==> config.mk <==
export PLATFORM = ihp-sg13g2
export DESIGN_NAME = field_packer_flat
export DESIGN_NICKNAME = d
export VERILOG_FILES = /design/src/rtl/field_packer_pkg.sv /design/src/rtl/field_packer_if.sv /design/src/rtl/field_packer_nib_counter.sv /design/src/rtl/field_packer.sv /design/src/flat_wrapper.sv
export SDC_FILE = /design/constraint.sdc
export NUM_CORES = 1
export LEC_CHECK = 0
export BUFFER_PORTS_ARGS = -buffer_cell sg13g2_buf_2
export CAP_MARGIN = 20
export CORE_MARGIN = 30
export CORE_UTILIZATION = 30
export CTS_CLUSTER_SIZE = 4
export DETAILED_ROUTE_END_ITERATION = 6
export PLACE_DENSITY = 0.46
export RECOVER_POWER = 25
export SYNTH_ARGS = -nofsm -noshare
export SYNTH_HDL_FRONTEND = slang
export SYNTH_SLANG_ARGS = --single-unit
==> constraint.sdc <==
create_clock -name clk -period 2.9 [get_ports clk]
set_input_delay 0 -clock clk [delete_from_list [all_inputs] [get_ports clk]]
set_output_delay 0 -clock clk [all_outputs]
set_load 0.02 [all_outputs]
==> src/rtl/field_packer_pkg.sv <==
// field_packer_pkg: shared types and constants for the nibble-to-frame packer.
package field_packer_pkg;

   localparam int NIB_W = 4;

   typedef enum bit [1:0] {
      S_IDLE,
      S_FILL,
      S_HOLD
   } state_e;

   typedef struct packed {
      bit       short_frame;
      bit [5:0] count;
   } frame_info_t;

endpackage

==> src/rtl/field_packer_if.sv <==
// field_packer_if: upstream nibble stream plus downstream frame handshake.
// The packer uses the slave view; whoever feeds and drains it uses master.
interface field_packer_if #(
   parameter int NIBBLES = 42
);
   import field_packer_pkg::*;

   logic                             in_valid;
   logic [NIB_W-1:0]                 in_data;
   logic                             in_last;
   logic                             in_ready;
   logic                             out_valid;
   logic [NIBBLES-1:0][NIB_W-1:0]    out_data;
   frame_info_t                      out_info;
   logic                             out_ready;
   state_e                           state;

   modport slave (
      input  in_valid, in_data, in_last, out_ready,
      output in_ready, out_valid, out_data, out_info, state
   );

   modport master (
      output in_valid, in_data, in_last, out_ready,
      input  in_ready, out_valid, out_data, out_info, state
   );

endinterface

==> src/rtl/field_packer_nib_counter.sv <==
// nib_counter: counts nibbles accepted into the current frame and flags
// when the next accepted nibble will be the last slot of a full frame.
module nib_counter #(
   parameter int LIMIT = 42
) (
   input  logic       clk,
   input  logic       rst_n,
   input  logic       i_inc,
   input  logic       i_clear,
   output logic [5:0] o_count,
   output logic       o_atLimit
);

   localparam logic [5:0] LAST_SLOT = 6'(LIMIT - 1);

   logic [5:0] r_count;

   // Frame count: cleared when the held frame leaves, bumped on each accept.
   always_ff @(posedge clk or negedge rst_n) begin
      if (!rst_n) begin
         r_count <= '0;
      end else if (i_clear) begin
         r_count <= '0;
      end else if (i_inc) begin
         r_count <= r_count + 6'd1;
      end
   end

   assign o_count   = r_count;
   assign o_atLimit = (r_count == LAST_SLOT);

endmodule

==> src/rtl/field_packer.sv <==
// field_packer: gathers up to NIBBLES 4-bit elements into one wide frame,
// ending early on in_last, and holds the frame until downstream takes it.
// NIBBLES must lie in 1..63 so the frame count fits six bits.
module field_packer
   import field_packer_pkg::*;
#(
   parameter int NIBBLES = 42
) (
   input logic           clk,
   input logic           rst_n,
   field_packer_if.slave bus
);

   state_e                        r_state;
   state_e                        w_nextState;
   logic [NIBBLES-1:0][NIB_W-1:0] r_data;
   frame_info_t                   r_info;

   logic       w_inReady;
   logic       w_accept;
   logic       w_final;
   logic       w_release;
   logic [5:0] w_count;
   logic       w_atLimit;

   assign w_inReady = (r_state != S_HOLD);
   assign w_accept  = bus.in_valid && w_inReady;
   assign w_final   = w_accept && (w_atLimit || bus.in_last);
   assign w_release = (r_state == S_HOLD) && bus.out_ready;

   nib_counter #(
      .LIMIT(NIBBLES)
   ) u_counter (
      .clk      (clk),
      .rst_n    (rst_n),
      .i_inc    (w_accept),
      .i_clear  (w_release),
      .o_count  (w_count),
      .o_atLimit(w_atLimit)
   );

   // State register.
   always_ff @(posedge clk or negedge rst_n) begin
      if (!rst_n) begin
         r_state <= S_IDLE;
      end else begin
         r_state <= w_nextState;
      end
   end

   // Next state: a completing nibble jumps straight to HOLD, even from IDLE.
   always_comb begin
      w_nextState = r_state;
      case (r_state)
         S_IDLE: begin
            if (w_final) begin
               w_nextState = S_HOLD;
            end else if (w_accept) begin
               w_nextState = S_FILL;
            end
         end
         S_FILL: begin
            if (w_final) begin
               w_nextState = S_HOLD;
            end
         end
         S_HOLD: begin
            if (bus.out_ready) begin
               w_nextState = S_IDLE;
            end
         end
         default: begin
            w_nextState = S_IDLE;
         end
      endcase
   end

   // Frame storage: the k-th accepted nibble lands in slot k; emptied on release
   // so unwritten slots of the next short frame read back as zero.
   always_ff @(posedge clk or negedge rst_n) begin
      if (!rst_n) begin
         r_data <= '0;
      end else if (w_release) begin
         r_data <= '0;
      end else begin
         for (int k = 0; k < NIBBLES; k++) begin
            if (w_accept && (w_count == 6'(k))) begin
               r_data[k] <= bus.in_data;
            end
         end
      end
   end

   // Frame info captured on the completing accept: count includes that nibble.
   always_ff @(posedge clk or negedge rst_n) begin
      if (!rst_n) begin
         r_info <= '0;
      end else if (w_release) begin
         r_info <= '0;
      end else if (w_final) begin
         r_info.short_frame <= !w_atLimit;
         r_info.count       <= w_count + 6'd1;
      end
   end

   assign bus.in_ready  = w_inReady;
   assign bus.out_valid = (r_state == S_HOLD);
   assign bus.out_data  = r_data;
   assign bus.out_info  = r_info;
   assign bus.state     = r_state;

endmodule

==> src/flat_wrapper.sv <==
// flat-port wrapper written by rule: the top's interface ports become plain ports
module field_packer_flat import field_packer_pkg::*;
#(
   parameter int NIBBLES = 42
)
  (clk, rst_n, bus_in_valid, bus_in_data, bus_in_last, bus_out_ready, bus_in_ready, bus_out_valid, bus_out_data, bus_out_info, bus_state);
  field_packer_if #(.NIBBLES(NIBBLES)) bus_i ();
  input logic clk;
  input logic rst_n;
  input wire logic [$bits(bus_i.in_valid)-1:0] bus_in_valid;
  input wire logic [$bits(bus_i.in_data)-1:0] bus_in_data;
  input wire logic [$bits(bus_i.in_last)-1:0] bus_in_last;
  input wire logic [$bits(bus_i.out_ready)-1:0] bus_out_ready;
  output wire logic [$bits(bus_i.in_ready)-1:0] bus_in_ready;
  output wire logic [$bits(bus_i.out_valid)-1:0] bus_out_valid;
  output wire logic [$bits(bus_i.out_data)-1:0] bus_out_data;
  output wire logic [$bits(bus_i.out_info)-1:0] bus_out_info;
  output wire logic [$bits(bus_i.state)-1:0] bus_state;
  assign bus_i.in_valid = bus_in_valid;
  assign bus_i.in_data = bus_in_data;
  assign bus_i.in_last = bus_in_last;
  assign bus_i.out_ready = bus_out_ready;
  assign bus_in_ready = bus_i.in_ready;
  assign bus_out_valid = bus_i.out_valid;
  assign bus_out_data = bus_i.out_data;
  assign bus_out_info = bus_i.out_info;
  assign bus_state = bus_i.state;
  field_packer #(.NIBBLES(NIBBLES)) u_core (.clk(clk), .rst_n(rst_n), .bus(bus_i));
endmodule
Yosys cells after proc, flatten, opt, wreduce, memory -nomap -nowiden
Index checks and enable logic that the tools add are counted.
Operators by class
  eq/ne operators: 47
  reductions and logical operators: 94
  multiplexer cells: 52
  add/sub/neg operators: 1
Operators with widths (count)
  168-bit 2-to-1 mux: 1
  4-bit 2-to-1 mux: 42
  6-bit by 5-bit equality test with 1-bit output (second input constant): 16
  2-bit nonzero test: 44
  6-bit equality test (second input constant): 10
  6-bit by 4-bit equality test with 1-bit output (second input constant): 8
  1-bit logical AND: 45
  6-bit by 3-bit equality test with 1-bit output (second input constant): 4
  7-bit 2-to-1 mux: 2
  6-bit by 2-bit equality test with 1-bit output (second input constant): 2
  6-bit 2-to-1 mux: 2
  2-bit 2-to-1 mux: 4
  6-bit by 1-bit adder with 6-bit output (second input constant): 1
  6-bit by 1-bit equality test with 1-bit output (second input constant): 1
  6-bit logical NOT: 1
  2-bit case mux with 3 select lines: 1
  2-bit != test (second input constant): 2
  3-bit by 1-bit != test with 1-bit output (second input constant): 1
  3-bit AND reduction: 1
  2-bit by 1-bit equality test with 1-bit output (second input constant): 1
  2-bit equality test (second input constant): 1
  2-bit logical NOT: 1
  2-bit by 1-bit != test with 1-bit output (second input constant): 1
  1-bit logical NOT: 1
  1-bit logical OR: 1
Word-level totals
  flip-flop bits (word level): 183
  word-level logic and storage cells: 240
  output and inout bits: 179

Longest topological paths before layout
Gate-level depths: netlist of the first run.
  word-level depth: 5
  depth in mapped cells: 8

Cells and area by module
Synthesis of the first run repeated with hierarchy kept, for this count alone.
Unflattened totals
  cell total of the unflattened synthesis: 849
  area total of the unflattened synthesis: 15451.4 µm²
Modules (own cells, without submodules)
  field_packer: area an instance 14939.8 µm², cells each 821, instances 1, seq. area each 8671.0 µm²
  nib_counter: area an instance 511.7 µm², cells each 28, instances 1, seq. area each 293.9 µm²

Worst setup path before layout of the first run
Ideal clock, no wire load.
  kind: register to register
  start point: reg u_core.r_state[0], in the netlist u_core.bus.state[0]
  end point: reg u_core.r_data, in the netlist u_core.bus.out_data[100]
  required time: 2778 ps
  buffers on the path: 3
  clock period less this slack: 1300 ps
  stages on the path, launching flop included: 9
  arrival: 1177 ps
  setup time: 122 ps
  path slack: 1600 ps
  cell sequence: dfrbpq_1 nand2b_2 buf_8 inv_8 and2_1 buf_8 buf_2 o21ai_1 mux2_1
Between the ends
  cells in the longest elaborated chain, start to end: 4
  elaborated cells between the ends (all ways): 7
RTL lines
  start: declaration: RTL line field_packer.sv:14  | state_e r_state;
  start signal: assignment: RTL line field_packer.sv:47  | r_state <= w_nextState;
  2-bit != test: RTL line field_packer.sv:26  | assign w_inReady = (r_state != S_HOLD);
  net bus_in_ready: RTL line flat_wrapper.sv:14  | output wire logic [$bits(bus_i.in_ready)-1:0] bus_in_ready;
  1-bit logical AND: RTL line field_packer.sv:27  | assign w_accept = bus.in_valid && w_inReady;
  1-bit logical AND: RTL line field_packer.sv:87  | if (w_accept && (w_count == 6'(k))) begin
  2-bit nonzero test (no line)
  end signal: indexed assignment: RTL line field_packer.sv:88  | r_data[k] <= bus.in_data;
  end: declaration: RTL line field_packer.sv:16  | logic [NIBBLES-1:0][NIB_W-1:0] r_data;
The timed path passes the listed nets, and every way through them passes these cells.
A chain may end at the register's enable or synchronous reset.

Final worst setup path of the first run
  start point: reg u_core.r_state[1], in the netlist u_core.bus.state[1]
  end point: reg u_core.r_data, in the netlist u_core.bus.out_data[6]
Between the ends
  cells in the longest elaborated chain, start to end: 4
  elaborated cells between the ends (all ways): 7
RTL lines (RTL line)
  2-bit != test: field_packer.sv:26
  1-bit logical AND: field_packer.sv:27
  1-bit logical AND: field_packer.sv:87
  2-bit nonzero test (no line)
Parallel ways exist; a longest one is shown, timed or not.

==> impl.org, run 1 <==
** Place
- Input and output buffers added on the ports amount to 187.
- The wire-length estimate of the detail-placed layout is 28.7 mm.
- At the end of routability-driven placement, the weighted congestion stood at 0.555.
- Number of cells after detailed placement :: 762

** Routing
- For this block, the via count after detailed routing is 5212.
- Wire length per cell after detailed routing :: 43.8 um
- 1st-pass router iterations :: 4
- Vias/cell :: 6.31
- Final wirelength :: 36.2 mm
- Drt initial violations :: 246
- Final antenna-violating net count :: 0
- For this run, design rule violations remaining after detail routing come to 0.

** Power
- Switching share of total power :: 26.2%
- Fraction of power consumed by sequential logic :: 51.7%
- In this run the power spent charging and discharging nets is 0.00276 W.
- Clock share of power :: 23.4%
- Dividing total power by cell area gives a power density of 613 nW/um^2.
- Static leakage power :: 1960 nW
- VDD IR-drop max :: 3850 uV
- Cell-internal power :: 0.00778 W
- Combinational cell fraction of total power :: 24.9%

** Finish
- Layout cell share with drive strength beyond 1 :: 17.8%
- At the end of the flow the core is filled with cells to 36.9%.
- Antenna diode count :: 0
- The count of cells in the finished layout, fillers not included, comes to 826.
- Compared with the post-synthesis result, the final layout area differs by 21.6%.
- For this run, the post-layout net count is 828.

** Yosys
- Area share of the leading cell type in the synthesized netlist :: 63.4%
- Most area-consuming cells after synthesis :: sg13g2_dfrbpq_1, sg13g2_mux2_1, sg13g2_o21ai_1
- Synthesized net count :: 556
- Sequential share of the synthesized area :: 63.4%
- Number of warnings issued by yosys :: 1
- The synthesized design spends more area on one cell type than any other, namely sg13g2_dfrbpq_1.
- Number of distinct standard cells referenced by the synthesized netlist :: 32
- Synthesis produced 547 cells.
- Yosys reg bits :: 183
- Avg Synthesized Cell Area :: 25.9 um^2
- In this run the cell area of the synthesized design comes to 14100 um^2.

** Min path
- The tightest min-delay check is of the in2reg type.

** Run
- Max-cap violations :: 0

** Clocking
- CTS tree :: built
- The clock net in this run drives a total of 183 sinks.
- The clock reaches the later pin of the worst-skew pair after 390 ps.
- The H-tree generated during clock tree synthesis spans 5 levels.
- The number of clock buffers added by TritonCTS is 49.
- The cell sitting at the root of the clock tree is a sg13g2_buf_8.
- Largest buffer count on any clock path :: 3
- In this run, post-CTS repair resized a total of 0 instances.
- Clock-pin slew was measured on the worst setup and hold paths at 30 ps.

** Worst setup path
- Slowest stage delay, CP :: 340 ps
- Grouping stages by cell kind, the critical path spends the most delay in simple AND/OR/NAND/NOR gates.
- The worst setup path is of the reg2reg kind.
- Cell with the biggest individual delay on the critical path :: sg13g2_nand3b_1
- Data arrives at the worst endpoint at 2000 ps.
- The most numerous cell type found on the critical path is sg13g2_buf_1.
- At the worst endpoint, the required time is 3160 ps.
- Cell Chain, Critical Path :: nand3b_1 -> and2_1 -> buf_1 -> buf_1 -> buf_1 -> mux2_1
- Number of buffer and inverter instances along the worst setup path :: 3
- STA classifies the critical path endpoint as a register.
- Setup crit start kind :: register
- Worst Path Max Fanout :: 8

** STA
- Counting I/O delays and the setup requirement, the final critical path takes 1740 ps.
- Setup violations remaining at the end of the flow were counted as 0.
- For the final database, setup skew stands at 27.0 ps.
- Worst hold margin :: 60.4 ps
- Setup total negative slack on the finished layout was measured at 0 ps.
- The count of final hold-check violations came to 0.
- Achievable frequency :: 0.575 GHz
- Worst Max-Slew Pin Slew :: 570 ps
- Number of max-slew violations in the final report :: 0
- The worst pin sits at a relative slew slack of 77.3%.
- Pins over their fanout limit :: 1
- Portion of the clock cycle consumed by the worst path in the final layout :: 60.0%
- Setup repair after global routing left no endpoint under its margin.

** Floorplanning
- The floorplan has 57 rows.
- Once the floorplan was initialized, standard cells occupied 30.3% of the core.
- 188 I/O pins were placed.
- From bottom edge to top edge, the die measures 277 um.
- For this floorplan the total number of well-tap instances is 0.
- Die X :: 277 um
- Area of the core :: 46600 um^2
- The die covers 76800 um^2.

** Global route
- Across every metal layer, demand over resource in global routing totals 6.17%.
- First-pass GRT wire length :: 51.4 mm
- Overflow left after global routing :: 0
- Number of antenna violations at the first check in global routing :: 0
- Vias in the first global route :: 5887
- Maximum number of pins on one net before global-route repair :: 17

** Status
- Violated checks :: fanout limit
- The flow ran to the end, but the final reports show violations.
## registers in the layout, indices dropped and copies added (netlist names)
register	flops
u_core.bus.out_data	168
u_core.bus.state	2
u_core.u_counter.o_count	6
u_core.bus.out_info	7
## cell type report
type	count	area (um^2)
clock buffer	49	1500
inverter	8	68.9
fill	2885	29400
multi-input combinational	310	4470
clock inverter	9	49.0
timing repair buffer	267	2150
sequential	183	8960
## tightest hold or removal path: stages
cell and delay, ps:
sg13g2_buf_2 60, sg13g2_and2_1 180, sg13g2_mux2_1 150
## power groups by stage
stage,registers [W],clock network (W),logic [W]
2_1_floorplan,0.00596,0,0.000993
3_3_place_gp,0.00548,0,0.00281
3_5_place_dp,0.00550,0,0.00282
4_1_cts,0.00548,0.00250,0.00284
5_1_grt,0.00556,0.00262,0.00287
6_report,0.00545,0.00246,0.00263
## cell usage in the layout, fill, tap and decap left out, types with 9 or more instances in the layout
cell and n:
sg13g2_o21ai_1 61, sg13g2_buf_2 87, sg13g2_buf_16 16, sg13g2_buf_8 33
sg13g2_dfrbpq_1 183, sg13g2_nand2_1 11, sg13g2_a21oi_1 9, sg13g2_mux2_1 170
sg13g2_inv_1 15, sg13g2_buf_1 174
## per-stage QoR
step	area (um^2)	worst slack, ps	total power (W)
finish	17200	1160	0.0105
global route	17200	997	0.0110
CTS	17400	1080	0.0108
detailed placement	15700	1070	0.00833
global placement	15700	1110	0.00830
floorplan	14100	1600	0.00696
## layer usage
layer | vias to the layer above | wire length (um) | share of wire [%] | GRT usage [%]
Metal5 | - | 0 | 0 | 0
Metal4 | 0 | 395 | 1.1 | 0.134
Metal3 | 50 | 17700 | 49 | 10.8
Metal2 | 2533 | 18100 | 50 | 14.1
Metal1 | 2629 | - | - | -
## logic make-up (layout without fill, tap and decap cells)
kind of cell    Yosys count  count (layout)  synth area share [%]
compound gates           81              81                  5.54
flops                   183             183                  63.4
mux                     170             170                  21.8
xor+xnor                  6               6                 0.616
simple gates             53              53                  3.67
buf+inv                  54             333                  5.01
## repair_timing
item,4_1_cts,5_1_grt
setup buffers,0,0
hold endpoints to repair,17,0
setup endpoints to repair,0,0
hold buffers,6,0
## cells in the mapped netlist
cell / number
sg13g2_nand2_1: 11
sg13g2_buf_1: 20
sg13g2_or2_1: 3
sg13g2_dfrbpq_1: 183
sg13g2_buf_8: 16
sg13g2_dlygate4sd1_1: 1
sg13g2_nor2_1: 4
sg13g2_nand4_1: 2
sg13g2_buf_2: 5
sg13g2_inv_8: 2
sg13g2_a22oi_1: 1
sg13g2_a221oi_1: 5
sg13g2_and2_1: 5
sg13g2_inv_1: 6
sg13g2_nand2b_1: 6
sg13g2_nor2b_1: 4
sg13g2_a21oi_2: 1
sg13g2_xnor2_1: 5
sg13g2_and4_1: 1
sg13g2_nand3b_1: 2
sg13g2_nand2_2: 1
sg13g2_and4_2: 1
sg13g2_nor3_1: 1
sg13g2_buf_4: 4
sg13g2_nand3_1: 6
sg13g2_a21oi_1: 9
sg13g2_mux2_1: 170
sg13g2_a21o_1: 4
sg13g2_xor2_1: 1
sg13g2_nand2b_2: 5
sg13g2_o21ai_1: 61
sg13g2_nor4_2: 1
## path summary, 6_finish.rpt
path | from | endpoint | depth (start not counted) | slack, ps
worst max-delay path | u_core.bus.state[1]$_DFFE_PN0P_ | u_core.bus.out_data[6]$_DFFE_PN0P_ | 6 | 1160
worst min-delay path | bus_in_data[1] | u_core.bus.out_data[109]$_DFFE_PN0P_ | 3 | 60
worst max register to register | u_core.bus.state[1]$_DFFE_PN0P_ | u_core.bus.out_data[6]$_DFFE_PN0P_ | 6 | 1160
worst min register to register | u_core.bus.out_info[6]$_DFFE_PN0P_ | u_core.bus.out_info[6]$_DFFE_PN0P_ | 2 | 300
max in group asynchronous | rst_n | u_core.bus.out_data[75]$_DFFE_PN0P_ | 6 | 1570
min in group asynchronous | rst_n | u_core.bus.out_data[164]$_DFFE_PN0P_ | 2 | 240
No activity file was read; power rests on OpenSTA's default activity.
==> inputs of run 2 (changes only) <==
- clock period: 2.9 -> 1.8 ns (I/O delays scaled with it)
==> impl.org, run 2 (synthesis gave the netlist of run 1 again) <==
** Clocking
- Clock root cell :: sg13g2_buf_8
- Setup fix buffers added after clock tree synthesis :: 0
- The clock net in this run drives a total of 183 sinks.
- The number of clock buffers added by TritonCTS is 49.
- Largest buffer count on any clock path :: 3
- The H-tree was split into 5 levels.
- CTS clock-pin slew for the worst setup and hold paths :: 30 ps
- CTS tree :: built
- The number of hold buffers added after CTS was 3.
- Clock latency on the worst-skew pair, taken at its later pin, is 390 ps.
- Cells resized by post-CTS repair :: 0

** Place
- Port buffering added 187 buffers.
- Routability-driven placement finished with a final weighted congestion of 0.562.
- Prior to clock tree synthesis, the placed netlist has a worst setup slack of 201 ps.
- Counting tap cells, the placed design contains a total of 773 instances.
- Once detailed placement completed, the half-perimeter wirelength came to 28.5 mm.

** Finish
- Layout-stage area growth over the synthesis result :: 22.9%
- Layout cell share with drive strength beyond 1 :: 23.6%
- Max reg flops :: 168
- Sequential cell area :: 8960 um^2
- Multi-input logic area :: 4470 um^2
- Finished Layout Cells :: 835
- The library cells used most frequently in the layout, excluding fill and tap cells, are sg13g2_dfrbpq_1, sg13g2_mux2_1, sg13g2_buf_1.
- Fill cells :: 2861
- At the end of the flow the core is filled with cells to 37.3%.
- Leaving out fill and tap cells, the most frequent cell in the layout is sg13g2_dfrbpq_1.
- Antenna diode count :: 0
- The final layout contains 837 nets.

** STA
- Achievable frequency :: 0.650 GHz
- Portion of the clock cycle consumed by the worst path in the final layout :: 85.4%
- Worst Max-Slew Pin Slew :: 575 ps
- After layout, the worst setup slack is 263 ps.
- The clock period could shrink to 1540 ps.
- Pins over their fanout limit :: 1
- Setup total negative slack on the finished layout was measured at 0 ps.
- Clock tree skew after final layout :: 25.1 ps
- Number of max-slew violations in the final report :: 0
- Number of setup violations in the final report :: 0
- Setup repair after global routing left no endpoint under its margin.
- Hold violation total from the final report :: 0
- Relative slew margins :: 77.1%

** Global route
- Number of antenna violations at the first check in global routing :: 0
- Overflow left after global routing :: 0
- Global routing used 6.16% of the available tracks across all layers.
- Maximum number of pins on one net before global-route repair :: 17
- Vias in the first global route :: 5855
- The first global-routing pass estimated 51.4 mm of wire.

** Floorplanning
- The design received a total of 0 well taps at floorplan.
- The die is 277 um wide.
- In this run the vertical extent of the chip is 277 um.
- Row count :: 57
- Once the floorplan was initialized, standard cells occupied 30.3% of the core.
- Die area :: 76800 um^2
- Area of the core :: 46600 um^2
- Number of top-level pins :: 188

** Worst setup path
- On the critical path, the stage with the largest delay is an instance of sg13g2_nand3_1.
- Arrival time of the worst setup path :: 1780 ps
- Traced cell by cell, the critical path runs through nor2b_1 -> nand3_1 -> buf_1 -> o21ai_1 -> mux2_1.
- Setup crit start kind :: register
- In this design, the stage delay of the slowest critical-path cell is 350 ps.
- At the worst endpoint, the required time is 2040 ps.
- Worst Path Max Fanout :: 8
- The worst setup path is captured at a register.
- Classification of the worst setup path :: reg2reg

** Routing
- Final antenna-violating net count :: 0
- Drt initial violations :: 191
- 1st-pass router iterations :: 4
- The detailed router put a total of 18.7 mm of wire on Metal2.
- After detailed routing, the total wire length is 36.1 mm.
- The final route contains 5127 vias.
- Wire segments on Metal3 add up to 17.3 mm in the final route.
- Residual DRC count :: 0
- Dividing the detail-routed via count by the number of cells gives 6.14.
- After detailed routing, the average wire length per cell comes to 43.3 um.
- Detailed routing placed a total of 154 um of wire on Metal4.

** Status
- Result of the run :: finished, violations left
- The final reports fail on fanout limit.

** Power
- The completed layout was analyzed and its total power is 0.0171 W.
- For this design the static power due to leakage is 1950 nW.
- Power spread over the standard cell area amounts to 984 nW/um^2.
- VDD IR-drop max :: 7500 uV

** Run
- Max-cap violations :: 0

** Min path
- The min-delay analysis places its worst path in the category in2reg.
[run 2: worst max-delay path: cells and delay by family (launching register included)]
family,cells,cell delay (ps)
flip-flops,1,250
buffers and inverters,1,160
multiplexers,1,230
AND/OR/NAND/NOR,2,480
AO/OA/AOI/OAI,1,290
[run 2: path summary, 6_finish.rpt]
kind | start | endpoint | slack (ps) | cells past startpoint
max | u_core.u_counter.o_count[4]$_DFFE_PN0P_ | u_core.bus.out_data[149]$_DFFE_PN0P_ | 260 | 5
min | bus_in_last | u_core.bus.out_info[3]$_DFFE_PN0P_ | 50 | 4
max reg2reg | u_core.u_counter.o_count[4]$_DFFE_PN0P_ | u_core.bus.out_data[149]$_DFFE_PN0P_ | 260 | 5
min reg2reg | u_core.bus.out_info[4]$_DFFE_PN0P_ | u_core.bus.out_info[4]$_DFFE_PN0P_ | 300 | 2
max in group asynchronous | rst_n | u_core.bus.out_data[52]$_DFFE_PN0P_ | 690 | 5
min in group asynchronous | rst_n | u_core.bus.out_data[83]$_DFFE_PN0P_ | 540 | 3
[run 2: layout make-up]
cell class / count / area share [%]
timing repair buffer: 276 / 13.4
sequential: 183 / 51.6
multi-input combinational: 310 / 25.7
clock buffer: 49 / 8.65
clock inverter: 9 / 0.282
inverter: 8 / 0.397
[run 2: metrics by stage]
step | hold WS [ps] | instance area (um^2)
finish | 51.8 | 17400
global placement | 200 | 15900
global route | 26.7 | 17400
floorplan | 81.2 | 14100
detailed placement | 209 | 15900
CTS | 22.2 | 17500
[run 2: routing by layer]
layer / vias up / track usage (%) / part of all wire (%)
Metal1: 2651 / - / -
Metal2: 2459 / 14.4 / 52
Metal4: 0 / 0 / 0.43
Metal3: 17 / 10.7 / 48
Metal5: - / 0 / 0
[run 2: report_power, final]
group	total (W)	internal, W	switching (W)
Sequential	0.00878	0.00806	0.000722
Combinational	0.00434	0.00191	0.00242
Clock	0.00398	0.00265	0.00132
==> inputs of run 3 (changes only) <==
- MAX_ROUTING_LAYER: unset -> Metal4
==> impl.org, run 3 (synthesis gave the netlist of run 1 again) <==
** Worst setup path
- STA classifies the critical path endpoint as a register.
- STA puts the critical path data required time at 2040 ps.
- Slowest stage delay, CP :: 350 ps
- The largest individual stage delay along the critical path comes from the cell sg13g2_nand3_1.
- Critical path's top delay family :: simple AND/OR/NAND/NOR gates
- Number of buffer and inverter instances along the worst setup path :: 1
- The critical path is of the reg2reg type.
- Cell Chain, Critical Path :: nor2b_1 -> nand3_1 -> buf_1 -> o21ai_1 -> mux2_1
- Setup crit start kind :: register
- In this run the worst path has a maximum fanout of 8.
- At the worst endpoint, the arrival time is 1780 ps.

** Floorplanning
- The flow inserted 0 tap cells.
- Area of the core :: 46600 um^2
- Initial Util :: 30.3%
- 188 I/O pins were placed.
- Die outline height :: 277 um
- In this run the horizontal extent of the chip is 277 um.
- Die area :: 76800 um^2
- In this run the core area contains 57 standard-cell rows.

** Power
- Cell-internal power :: 0.0126 W
- In this run the power spent charging and discharging nets is 0.00447 W.
- In this run, the clock network consumes 23.3% of the power.
- Switching share of total power :: 26.1%
- The analysis attributes to cell leakage a power of 1950 nW.
- Per report_power, the combinational group accounts for 25.4% of the total.
- Power spread over the standard cell area amounts to 984 nW/um^2.
- IR analysis of the VDD net gives a maximum drop of 7500 uV.
- Fraction of power consumed by sequential logic :: 51.3%

** Place
- In this run the tool buffered the top-level ports with 187 buffer cells.
- The congestion estimate from routability-driven global placement came to 0.706.
- Dpl cell area :: 15900 um^2
- HPWL after DPL :: 28.5 mm

** STA
- Counting I/O delays and the setup requirement, the final critical path takes 1540 ps.
- Headroom to the max-slew limit came out at 77.1%.
- Portion of the clock cycle consumed by the worst path in the final layout :: 85.7%
- Achievable frequency :: 0.648 GHz
- The count of final hold-check violations came to 0.
- Setup violations remaining at the end of the flow were counted as 0.
- The final-report max-slew violation count was 0.
- Setup TNS :: 0 ps
- Setup repair after global routing left no endpoint under its margin.
- At the pin with the least slew margin, the transition time is 575 ps.
- Pins over their fanout limit :: 1
- Clock tree skew after final layout :: 24.5 ps

** Run
- Max-cap violations :: 0

** Finish
- For this run, the share of the core covered by cells in the final layout is 37.3%.
- In the final layout, the share of cells above drive strength 1 is 24.0%.
- The net count of the finished layout is 837.
- Max reg flops :: 168
- The repair_antennas step left the layout with diodes totalling 0.
- Relative to the synthesized area, the layout overhead comes to 22.9%.
- Leaving out fill and tap cells, the most frequent cell in the layout is sg13g2_dfrbpq_1.
- Total non-filler cell area in the finished layout :: 17400 um^2
- Highest-count cells in the layout ignoring fill and taps :: sg13g2_dfrbpq_1, sg13g2_mux2_1, sg13g2_buf_2

** Status
- Result of the run :: finished, violations left
- Violated checks :: fanout limit

** Routing
- The first routing iteration left 214 violations.
- After detailed routing, the average wire length per cell comes to 43.2 um.
- For this run, design rule violations remaining after detail routing come to 0.
- In this run the remaining antenna-violating nets after routing total 0.
- Vias/cell :: 6.16
- Final wirelength :: 36.1 mm
- 1st-pass router iterations :: 4
- Wire segments on Metal3 add up to 17.3 mm in the final route.
- Detailed routing inserted a total of 5142 vias.
- Wl on Metal2 :: 18.6 mm
- Routed length on Metal4 :: 236 um

** Clocking
- Post-CTS Hold Buffers :: 3
- After clock tree synthesis, the repair step resized 0 gates.
- Counting every sink on the clock net gives 183.
- The later pin in the worst-skew pair is clocked with a latency of 380 ps.
- Clock root cell :: sg13g2_buf_8
- TritonCTS built the clock tree.
- The clock tree synthesis step divided the H-tree into 5 levels.
- Setup fix buffers added after clock tree synthesis :: 0
- The number of clock buffers added by TritonCTS is 49.
- After clock tree synthesis, the clock-pin slew on the worst setup and hold paths is 30 ps.
- The clock passes through at most 3 buffers.

** Global route
- The via count of the first global-routing pass was 5884.
- Number of antenna violations at the first check in global routing :: 0
- The total overflow left after global routing is 0.
- Maximum number of pins on one net before global-route repair :: 17
- First-pass GRT wire length :: 51.4 mm
- For this run, the total global-route usage over all layers was measured as 8.51%.

** Min path
- Class of the tightest hold or removal check :: in2reg
## run 3: cell types whose count changed in the layout (fill, tap and decap cells not counted)
cell          delta
sg13g2_buf_1     -3
sg13g2_buf_2     +3
## run 3: final cells by class
cell class                 count  area [um^2]
timing repair buffer         276         2330
inverter                       8         68.9
fill                        2860        29300
clock buffer                  49         1500
clock inverter                 9         49.0
sequential                   183         8960
multi-input combinational    310         4470
## run 3: final timing paths
check | from | end | slack (ps) | cells after the start
hold reg to reg | u_core.bus.out_info[6]$_DFFE_PN0P_ | u_core.bus.out_info[6]$_DFFE_PN0P_ | 300 | 2
hold / removal | bus_in_last | u_core.bus.out_info[3]$_DFFE_PN0P_ | 50 | 4
min in group asynchronous | rst_n | u_core.bus.out_data[83]$_DFFE_PN0P_ | 540 | 3
setup reg to reg | u_core.u_counter.o_count[4]$_DFFE_PN0P_ | u_core.bus.out_data[149]$_DFFE_PN0P_ | 260 | 5
max in group asynchronous | rst_n | u_core.bus.out_data[52]$_DFFE_PN0P_ | 700 | 5
setup / recovery | u_core.u_counter.o_count[4]$_DFFE_PN0P_ | u_core.bus.out_data[149]$_DFFE_PN0P_ | 260 | 5
## run 3: worst register-to-register path, stage by stage (launching register included)
cell and delay [ps]:
sg13g2_dfrbpq_1 260, sg13g2_nor2b_1 130, sg13g2_nand3_1 350, sg13g2_buf_1 160, sg13g2_o21ai_1 290, sg13g2_mux2_1 230
## run 3: power groups by stage
stage | Combinational (W) | Clock [W] | Sequential (W)
after floorplan | 0.00160 | 0 | 0.00961
after global placement | 0.00457 | 0 | 0.00882
after detailed placement | 0.00458 | 0 | 0.00886
after CTS | 0.00459 | 0.00403 | 0.00883
after global routing | 0.00473 | 0.00421 | 0.00896
final | 0.00435 | 0.00398 | 0.00878
## run 3: metal layers
layer | up-vias | GRT usage, % | part of all wire (%)
Metal1 | 2652 | - | -
Metal2 | 2466 | 14.4 | 52
Metal4 | 0 | 0 | 0.65
Metal3 | 24 | 10.6 | 48
Metal5 | - | - | 0
## run 3: stage by stage
| step | setup WS (ps) | total power (W) | cells | hold slack, ps |
|---|---|---|---|---|
| global route | 73.8 | 0.0179 | 835 | 26.7 |
| detailed placement | 201 | 0.0134 | 773 | 209 |
| CTS | 210 | 0.0175 | 834 | 22.2 |
| finish | 257 | 0.0171 | 835 | 46.8 |
| global placement | 195 | 0.0134 | 773 | 200 |
| floorplan | 500 | 0.0112 | 547 | 81.2 |
